### src/rtl/keccak_pad_stream_pkg.sv
// Shared definitions for the streaming Keccak padder: mode codes, domain
// separator bytes, the 10*1 terminator byte, rate lookup and FSM encodings.
// The SHA3 modes are only reachable when KECCAK_PAD_SHA3_EN is defined.
package keccak_pkg_mine;

    typedef enum logic [1:0] {
        SHAKE128 = 2'd0,
        SHAKE256 = 2'd1,
        SHA3_256 = 2'd2,
        SHA3_512 = 2'd3
    } pad_mode_t;

    typedef enum logic [1:0] {
        MSG       = 2'd0,
        PAD_FIRST = 2'd1,
        FILL      = 2'd2
    } pad_state_t;

    localparam logic [7:0] DS_SHAKE = 8'h1F;
    localparam logic [7:0] DS_SHA3  = 8'h06;
    localparam logic [7:0] PAD_TERM = 8'h80;

    // Sponge rate in bytes for each mode.
    function automatic int unsigned rate_bytes(input pad_mode_t m);
        case (m)
            SHAKE128: return 168;
            SHAKE256: return 136;
            SHA3_256: return 136;
            SHA3_512: return 72;
            default:  return 168;
        endcase
    endfunction

    // Domain separation byte for each mode.
    function automatic logic [7:0] ds_of(input pad_mode_t m);
        case (m)
            SHA3_256, SHA3_512: return DS_SHA3;
            default:            return DS_SHAKE;
        endcase
    endfunction

endpackage

### src/rtl/keccak_pad_stream_pad_word_builder.sv
// Combinational padded-word builder. Keeps the first nbytes bytes of data
// (byte k lives at bits [W-1-8k -: 8]), optionally drops the domain separator
// into byte nbytes, zeroes the rest and ORs the terminator into the last byte
// when the word closes a rate block.
module pad_word_builder
    import keccak_pkg_mine::*;
#(
    parameter int W  = 64,
    parameter int WB = W / 8
) (
    input  logic [W-1:0]          data,
    input  logic [$clog2(WB):0]   nbytes,
    input  logic                  is_first_pad,
    input  logic                  is_block_end,
    input  logic [7:0]            ds,
    output logic [W-1:0]          word
);
    localparam int NB_W = $clog2(WB) + 1;

    genvar gi;
    generate
        for (gi = 0; gi < WB; gi++) begin : g_byte
            logic [7:0] byte_val;

            // Select data, separator or zero for this byte lane, then apply the terminator.
            always_comb begin
                if (NB_W'(gi) < nbytes) begin
                    byte_val = data[W-1-8*gi -: 8];
                end else if (is_first_pad && (NB_W'(gi) == nbytes)) begin
                    byte_val = ds;
                end else begin
                    byte_val = 8'h00;
                end
                if ((gi == WB - 1) && is_block_end) begin
                    byte_val = byte_val | PAD_TERM;
                end
            end

            assign word[W-1-8*gi -: 8] = byte_val;
        end
    endgenerate

endmodule

### src/rtl/keccak_pad_stream.sv
// Streaming multi-rate Keccak padder. Passes message words through a single
// output register, inserts the domain separator and 10*1 terminator, generates
// any trailing pad/zero words and tags block ends and the final block.
// Optional SHA3 modes are enabled by defining KECCAK_PAD_SHA3_EN.
module keccak_pad_stream
    import keccak_pkg_mine::*;
#(
    parameter int W     = 64,
    parameter int WB    = W / 8,
    parameter int CNT_W = 8
) (
    input  logic                 clk,
    input  logic                 rst,
    input  logic [1:0]           mode,
    input  logic                 in_valid,
    output logic                 in_ready,
    input  logic [W-1:0]         in_data,
    input  logic                 in_last,
    input  logic [$clog2(WB):0]  in_bytes,
    output logic                 out_valid,
    input  logic                 out_ready,
    output logic [W-1:0]         out_data,
    output logic                 out_block_end,
    output logic                 out_last_block
);
    localparam int NB_W = $clog2(WB) + 1;

    localparam logic [1:0] ST_MSG       = MSG;
    localparam logic [1:0] ST_PAD_FIRST = PAD_FIRST;
    localparam logic [1:0] ST_FILL      = FILL;

    logic [1:0]       state_reg, state_next;
    logic [CNT_W-1:0] cnt_reg;
    pad_mode_t        mode_reg;
    logic             msg_active_reg;
    logic             out_valid_reg;
    logic [W-1:0]     out_data_reg;
    logic             out_block_end_reg;
    logic             out_last_block_reg;

    pad_mode_t        mode_pin;
    pad_mode_t        mode_cur;
    logic [CNT_W-1:0] rate_last;
    logic             is_be;
    logic             stage_free;
    logic             accept;
    logic [NB_W-1:0]  nb_clamp;
    logic             is_partial;
    logic             word_load;
    logic             lb_word;

    logic [NB_W-1:0]  b_nbytes;
    logic             b_first;
    logic             b_be;
    logic [W-1:0]     b_word;

`ifdef KECCAK_PAD_SHA3_EN
    assign mode_pin = pad_mode_t'(mode);
`else
    // Only the SHAKE pair exists here; the upper mode bit has no meaning.
    logic unused_mode_bit;
    assign unused_mode_bit = mode[1];
    assign mode_pin = mode[0] ? SHAKE256 : SHAKE128;
`endif

    // Mode comes from the pins on a message's first word, from the latch afterwards.
    always_comb begin
        mode_cur   = msg_active_reg ? mode_reg : mode_pin;
        rate_last  = CNT_W'(rate_bytes(mode_cur) / WB - 1);
        is_be      = (cnt_reg == rate_last);
        stage_free = !out_valid_reg || out_ready;
        in_ready   = !rst && (state_reg == ST_MSG) && stage_free;
        accept     = in_valid && in_ready;
        nb_clamp   = (in_bytes > NB_W'(WB)) ? NB_W'(WB) : in_bytes;
        is_partial = nb_clamp < NB_W'(WB);
    end

    // Builder controls: which bytes are kept, where the separator goes, terminator.
    always_comb begin
        b_nbytes = NB_W'(WB);
        b_first  = 1'b0;
        b_be     = 1'b0;
        case (state_reg)
            ST_MSG: begin
                if (in_last && is_partial) begin
                    b_nbytes = nb_clamp;
                    b_first  = 1'b1;
                    b_be     = is_be;
                end
            end
            ST_PAD_FIRST: begin
                b_nbytes = '0;
                b_first  = 1'b1;
                b_be     = is_be;
            end
            ST_FILL: begin
                b_nbytes = '0;
                b_be     = is_be;
            end
            default: ;
        endcase
    end

    pad_word_builder #(
        .W  (W),
        .WB (WB)
    ) u_builder (
        .data         (in_data),
        .nbytes       (b_nbytes),
        .is_first_pad (b_first),
        .is_block_end (b_be),
        .ds           (ds_of(mode_cur)),
        .word         (b_word)
    );

    // Next-state logic: a state only advances together with a loaded word.
    always_comb begin
        state_next = state_reg;
        word_load  = 1'b0;
        lb_word    = 1'b0;
        case (state_reg)
            ST_MSG: begin
                word_load = accept;
                if (accept && in_last) begin
                    if (is_partial) begin
                        lb_word    = 1'b1;
                        state_next = is_be ? ST_MSG : ST_FILL;
                    end else begin
                        // Full last word: padding starts in the next word,
                        // which opens a new block if this one closes a block.
                        state_next = ST_PAD_FIRST;
                    end
                end
            end
            ST_PAD_FIRST, ST_FILL: begin
                word_load = stage_free;
                lb_word   = 1'b1;
                if (stage_free) begin
                    state_next = is_be ? ST_MSG : ST_FILL;
                end
            end
            default: state_next = ST_MSG;
        endcase
    end

    // Output stage, block counter, FSM and mode latch.
    always_ff @(posedge clk or posedge rst) begin
        if (rst) begin
            state_reg          <= ST_MSG;
            cnt_reg            <= '0;
            mode_reg           <= SHAKE128;
            msg_active_reg     <= 1'b0;
            out_valid_reg      <= 1'b0;
            out_data_reg       <= '0;
            out_block_end_reg  <= 1'b0;
            out_last_block_reg <= 1'b0;
        end else begin
            state_reg <= state_next;
            if (stage_free) begin
                out_valid_reg <= word_load;
            end
            if (word_load) begin
                out_data_reg       <= b_word;
                out_block_end_reg  <= is_be;
                out_last_block_reg <= lb_word;
                cnt_reg            <= is_be ? '0 : cnt_reg + CNT_W'(1);
                // The message stays open until its final block-end word leaves.
                msg_active_reg     <= !(lb_word && is_be);
            end
            if (accept && !msg_active_reg) begin
                mode_reg <= mode_pin;
            end
        end
    end

    assign out_valid      = out_valid_reg;
    assign out_data       = out_data_reg;
    assign out_block_end  = out_block_end_reg;
    assign out_last_block = out_last_block_reg;

endmodule
### config.mk
export PLATFORM = ihp-sg13g2
export DESIGN_NAME = keccak_pad_stream
export DESIGN_NICKNAME = d
export VERILOG_FILES = /design/src/rtl/keccak_pad_stream_pkg.sv /design/src/rtl/keccak_pad_stream_pad_word_builder.sv /design/src/rtl/keccak_pad_stream.sv
export SDC_FILE = /design/constraint.sdc
export NUM_CORES = 1
export LEC_CHECK = 0
export BUFFER_PORTS_ARGS = -buffer_cell sg13g2_buf_4
export CAP_MARGIN = 20
export CORE_ASPECT_RATIO = 1.5
export CORE_MARGIN = 20
export CORE_UTILIZATION = 24
export DETAILED_ROUTE_END_ITERATION = 7
export HOLD_SLACK_MARGIN = 0.12
export PLACE_DENSITY = 0.5
export SYNTH_ARGS = -nofsm -noshare
export SYNTH_HDL_FRONTEND = slang
export SYNTH_HIERARCHICAL = 1
export SYNTH_SLANG_ARGS = --single-unit
### constraint.sdc
create_clock -name clk -period 3.5 [get_ports clk]
set_input_delay 0.525 -clock clk [delete_from_list [all_inputs] [get_ports clk]]
set_output_delay 0.525 -clock clk [all_outputs]
set_load 0.03 [all_outputs]
# ---- Yosys cells after proc, flatten, opt, wreduce, memory -nomap -nowiden
# Cells that the tools add are included.
dict set report totals {
  reg_bits 80
  inputBits 75
  output_inout_bits 68
  wordCells 100
}
dict set report classes {
  n_addsub 2
  magnitude_cmp 10
  eq_ne 15
  mux 38
  n_reduce_logical 27
}
# op count
set op_table {}
lappend op_table {{two-way mux 8 bit} 10}
lappend op_table {{two-way mux 5 bit} 9}
lappend op_table {{case mux 11 bit (3 select lines)} 1}
lappend op_table {{equality test 3 x 4 -> 1 bit (first input constant)} 4}
lappend op_table {{less-than comparator 3 x 4 -> 1 bit (first input constant)} 4}
lappend op_table {{logical AND 1 bit} 15}
lappend op_table {{two-way mux 2 bit} 5}
lappend op_table {{adder 8 x 1 -> 8 bit (second input constant)} 1}
lappend op_table {{equality test 2 x 4 -> 1 bit (first input constant)} 2}
lappend op_table {{equality test 8 bit} 1}
lappend op_table {{less-than comparator 1 x 4 -> 1 bit (first input constant)} 2}
lappend op_table {{less-than comparator 2 x 4 -> 1 bit (first input constant)} 2}
lappend op_table {{two-way mux 4 bit} 2}
lappend op_table {{case mux 1 bit (2 select lines)} 4}
lappend op_table {{case mux 4 bit (2 select lines)} 1}
lappend op_table {{subtractor 8 x 1 -> 8 bit (second input constant)} 1}
lappend op_table {{equality test 2 bit (second input constant)} 3}
lappend op_table {{OR reduction 2 bit} 3}
lappend op_table {{two-way mux 1 bit} 5}
lappend op_table {{equality test 1 x 4 -> 1 bit (first input constant)} 1}
lappend op_table {{equality test 2 x 1 -> 1 bit (second input constant)} 2}
lappend op_table {{greater-than comparator 4 bit (second input constant)} 1}
lappend op_table {{zero test 1 bit} 4}
lappend op_table {{zero test 2 bit} 2}
lappend op_table {{6 further kinds} 7}

# ---- Logic depth before layout (Yosys ltp)
dict set report depth {
  word_depth 11
  depth_mapped 9
  ltp_nobuf 7
}

# ---- Hierarchy
# Netlist, hierarchy kept.
# mod n_inst cells_each area_per_inst_um2
set by_module_without_submodules {}
lappend by_module_without_submodules {keccak_pad_stream 1 225 5980.2}
lappend by_module_without_submodules {pad_word_builder 1 189 1774.5}

# ---- Worst setup path after synthesis
# Ideal clock, no wire load.
dict set report synth_path {
  path_kind {input to register}
  start {input in_bytes[3]}
  end {register out_data_reg[10], in the netlist out_data[10]}
  setup_time_ps 118
  t_arrival_ps 1444
  path_slack_ps 1938
  cell_stages 9
  path_buffers 2
  cell_sequence {nand2b_1 > nor2_1 > and2_1 > and2_1 > buf_8 > a21o_1 > buf_2 > a21o_1 > mux2_1}
}
dict set report synth_via {
  elab_chain_len 10
  elab_cells_between_ends 13
  cone_classes {order compare (3); eq/ne (1); mux (7); reduce/logical (2)}
}
# item line
set synth_rtl {}
lappend synth_rtl {{from (decl)} keccak_pad_stream.sv:19} ;# input logic [$clog2(WB):0] in_bytes,
lappend synth_rtl {{greater-than comparator 4 bit} keccak_pad_stream.sv:74} ;# nb_clamp = (in_bytes > NB_W'(WB)) ? NB_W'(WB) : in_bytes;
lappend synth_rtl {{two-way mux 4 bit (*)} keccak_pad_stream.sv:74}
lappend synth_rtl {{less-than comparator 4 bit} keccak_pad_stream.sv:75} ;# is_partial = nb_clamp < NB_W'(WB);
lappend synth_rtl {{logical AND 1 bit} keccak_pad_stream.sv:85} ;# if (in_last && is_partial) begin
lappend synth_rtl {{two-way mux 4 bit (*)} keccak_pad_stream.sv:85}
lappend synth_rtl {{case mux 4 bit (2 select lines) (*)} keccak_pad_stream.sv:83} ;# case (state_reg)
lappend synth_rtl {{via b_nbytes[1]} keccak_pad_stream.sv:52} ;# logic [NB_W-1:0] b_nbytes;
lappend synth_rtl {{equality test 3 x 4 -> 1 bit} keccak_pad_stream_pad_word_builder.sv:29} ;# end else if (is_first_pad && (NB_W'(gi) == nbytes)) begin
lappend synth_rtl {{logical AND 1 bit} keccak_pad_stream_pad_word_builder.sv:29}
lappend synth_rtl {{two-way mux 5 bit} keccak_pad_stream_pad_word_builder.sv:29}
lappend synth_rtl {{two-way mux 8 bit (*)} keccak_pad_stream_pad_word_builder.sv:27} ;# if (NB_W'(gi) < nbytes) begin
lappend synth_rtl {{via b_word[10]} keccak_pad_stream.sv:55} ;# logic [W-1:0] b_word;
lappend synth_rtl {{to (signal assigned)} keccak_pad_stream.sv:163} ;# out_data_reg <= b_word;
lappend synth_rtl {{to (decl)} keccak_pad_stream.sv:37} ;# logic [W-1:0] out_data_reg;
# Mark *: on every way through the listed nets, which the timed path passes. The rest lies on a longest branch.
# A chain may end at the register's enable or synchronous reset.

# ---- Worst setup path in the final report
dict set report layout_path {
  start {input rst}
  end {register out_data_reg[35], in the netlist out_data[35]}
}
dict set report layout_via {
  elab_chain_len 5
}
# item line
set layout_rtl {}
lappend layout_rtl {{from (decl)} keccak_pad_stream.sv:13} ;# input logic rst,
lappend layout_rtl {{zero test 1 bit (no source line)} --}
lappend layout_rtl {{logical AND 1 bit (2 in a row)} keccak_pad_stream.sv:72} ;# in_ready = !rst && (state_reg == ST_MSG) && stage_free;
lappend layout_rtl {{logical AND 1 bit} keccak_pad_stream.sv:73} ;# accept = in_valid && in_ready;
lappend layout_rtl {{case mux 1 bit (2 select lines)} keccak_pad_stream.sv:121} ;# case (state_reg)
# No other way between the ends.

==> run metrics <==
status=complete, but fails checks; failing checks=max-fanout violations; Gate power share=34.4%; max-fanout violation count=1; Tapcells=0; vias per cell=5.72; Die ar.=a little under 50000 um^2; end of the worst hold path=cnt_reg[7]$_DFFE_PP0P_; later-pin clock latency in the skew report=290 ps; WL per Instance=32.4 um; Seq pwr share=43.3%; vias=3519; cts hold-fix bufs=0; relative slew slack=around four fifths; Setup Buffers After CTS=0; CP max-delay cell=a221oi_1; clk_skew=3.33 ps; CTS max path bufs=2; Die Width=187 um; Final Non-Filler Cells=around 620; sequential area share after synthesis=49.9%; Initial Util=24.6%; worst-path cell chain=buf_4, nand2b_2, a221oi_1, buf_1, buf_1, buf_1, mux2_1; switching power=1.21 mW; CP Data Arrival Time=2050 ps; clk sink count=79; top post-synthesis cells by area=dfrbpq_1 (50%), mux2_1 (15%), o21ai_1 (6.1%); core area=31500 um^2; Fin. Hold Viols=0; post-synth top area share=49.9%; leading area contributor after synthesis=dfrbpq_1; CTS resizes=0; Die Ht=260 um; placed cell count=597; Peak VDD IR=between 2 and 3 mV; gpl congestion=0.517; Worst Path Max Fanout=8; DPL Wire Length=16.4 mm; reg2reg path depth=6; Crit path top cell by count=buf_1; Total Nets Final=691; synthesized cell area=7750 um^2; period utilization=53.7%; clock power share=~22%; share of cells above drive strength 1=26.3%; worst setup margin=1620 ps; Mapped Avg Cell Area=18.7 um^2; Setup CP Type=input pin to flop; Max Clk Rate=532 MHz; FF-to-FF Start=state_reg[0]$_DFFE_PP0P_; max cap viols=0; Final min period=approximately 1900 ps; most frequent cells in the layout=buf_4 (141), dfrbpq_1 (79), mux2_1 (66), nand2_1 (57), o21ai_1 (52); setup TNS=0 ps; Hold Crit Class=flop to flop; Sw Share=27.5%; Worst Setup End Kind=flop; Compound-Gate Fraction of Synth Area=12.5%; min-delay src=cnt_reg[7]$_DFFE_PP0P_; Ys Warns=4; unrepaired setup endpoints after global routing=false; ys flop type=dfrbpq_1; final setup fails=0; largest family of logic cells by synthesized area=multiplexers; total CTS buffers=17; Power Internal=3.19 mW; worst path required time=approximately 3700 ps; clock tree root driver cell=buf_8; Overflow after GRT=0; pre-CTS WS=1290 ps; Synth Instances=414; TritonCTS clock tree=done; fraction of synthesized cell area in xor and xnor cells=1.12%; hold path cells=1; Tightest Pin Transition=around 500 ps; total track usage=5.55%; post-synthesis mux area share=15.4%; # IOs=approximately 140; # DRC=0; PwrDens=414 nW/um^2; Slew Limit Fails=0; static leakage=1390 nW; Synth Register Bits=79; DR iter-0 viols=146; synth-to-layout area growth=37.0%; R2R Setup Slk=1690 ps; Rows=57; Max stage delay on crit path=between 400 and 500 ps; capturing point of the worst reg2reg path=out_data[35]$_DFFE_PP0P_; first-pass GRT wire length=around 30 mm; fillcell total=2045; ANT nets after route=0; simple-gate portion of the synthesized area=14.2%; pin count of the biggest net entering global routing=17; CTS H-tree depth=4; Ant. Diodes=0; initial antenna violation count=0; TritonRoute pass-1 iters=4; wirelength, routed=19.9 mm; Worst-path clk slew=about 30 ps; max reg flops=64; commonest non-fill, non-tap cell in the layout=buf_4; vias in the first global route=about 3800; startpoint types=input pin; Netlist cell types=33; IO buf count=141
==> critical path: cells and delay by family <==
kind | cells | cell delay [ps]
muxes | 1 | 210
and+or+nand+nor | 1 | 110
buffers and inverters | 4 | 770
AOI/OAI and AO/OA | 1 | 430
==> logic make-up (layout without fill, tap and decap cells) <==
family | Yosys count | count (layout)
DFF | 79 | 79
other | 2 | 32
AOI/OAI and AO/OA | 92 | 92
buffers and inverters | 41 | 212
and+or+nand+nor | 128 | 128
muxes | 66 | 66
xor gates and xnor gates | 6 | 6
==> how the worst max path moves through the flow <==
stage,slack (ps),cells past startpoint,to,start
after floorplan,1400,1,cnt_reg[0]$_DFFE_PP0P_,rst
after global placement,1340,7,out_data[12]$_DFFE_PP0P_,rst
after detailed placement,1290,7,out_data[34]$_DFFE_PP0P_,rst
after CTS,1620,7,out_data[12]$_DFFE_PP0P_,rst
after global routing,1480,7,out_data[36]$_DFFE_PP0P_,rst
final,1620,7,out_data[35]$_DFFE_PP0P_,rst
==> synthesized netlist by cell type (all sizes together) (2+ instances only) <==
cell,instances
nand2b,6
nor3,17
nand2,57
nor4,3
mux2,66
or2,5
buf,27
dfrbpq,79
nor2,6
a221oi,3
xnor2,6
nor2b,4
and2,17
nand3,5
o21ai,52
a21oi,4
inv,14
nand3b,2
a21o,32
or4,2
==> power groups by stage <==
stage | Combinational [mW] | Sequential (mW) | Clock, mW
6_report | 1.52 | 1.90 | 0.982
2_1_floorplan | 0.742 | 2.16 | 0
4_1_cts | 1.54 | 1.91 | 1.00
3_3_place_gp | 1.53 | 1.91 | 0
5_1_grt | 1.63 | 1.94 | 1.03
3_5_place_dp | 1.54 | 1.92 | 0
==> routing by layer <==
layer   routed length [um]  global-route usage, %
Metal2               10800                   13.9
Metal3                8850                   8.73
Metal4                 289                      0
Metal5                   0                      0
==> stage by stage <==
step           cell area [um^2]  hold WS, ps  power [mW]  utilization, %
4_1_cts                   10600          291        4.46            33.7
5_1_grt                   10600          307        4.61            33.7
6_report                  10600          286        4.40            33.7
3_3_place_gp               9870          271        3.44            31.3
2_1_floorplan              7970          258        2.90               -
3_5_place_dp               9870          282        3.46            31.3
==> final cells by class <==
| class | count | area, um^2 | share of cell area (%) |
|---|---|---|---|
| Multi-Input combinational cell | 292 | 3360 | 31.6 |
| Sequential cell | 79 | 3870 | 36.4 |
| Tie cell | 32 | 232 | 2.19 |
| Inverter | 14 | 76.2 | 0.717 |
| Clock buffer | 17 | 749 | 7.06 |
| Timing Repair Buffer | 180 | 2330 | 21.9 |
| Clock inverter | 1 | 5.44 | 0.0512 |
Power figures use the tool's default switching activity.
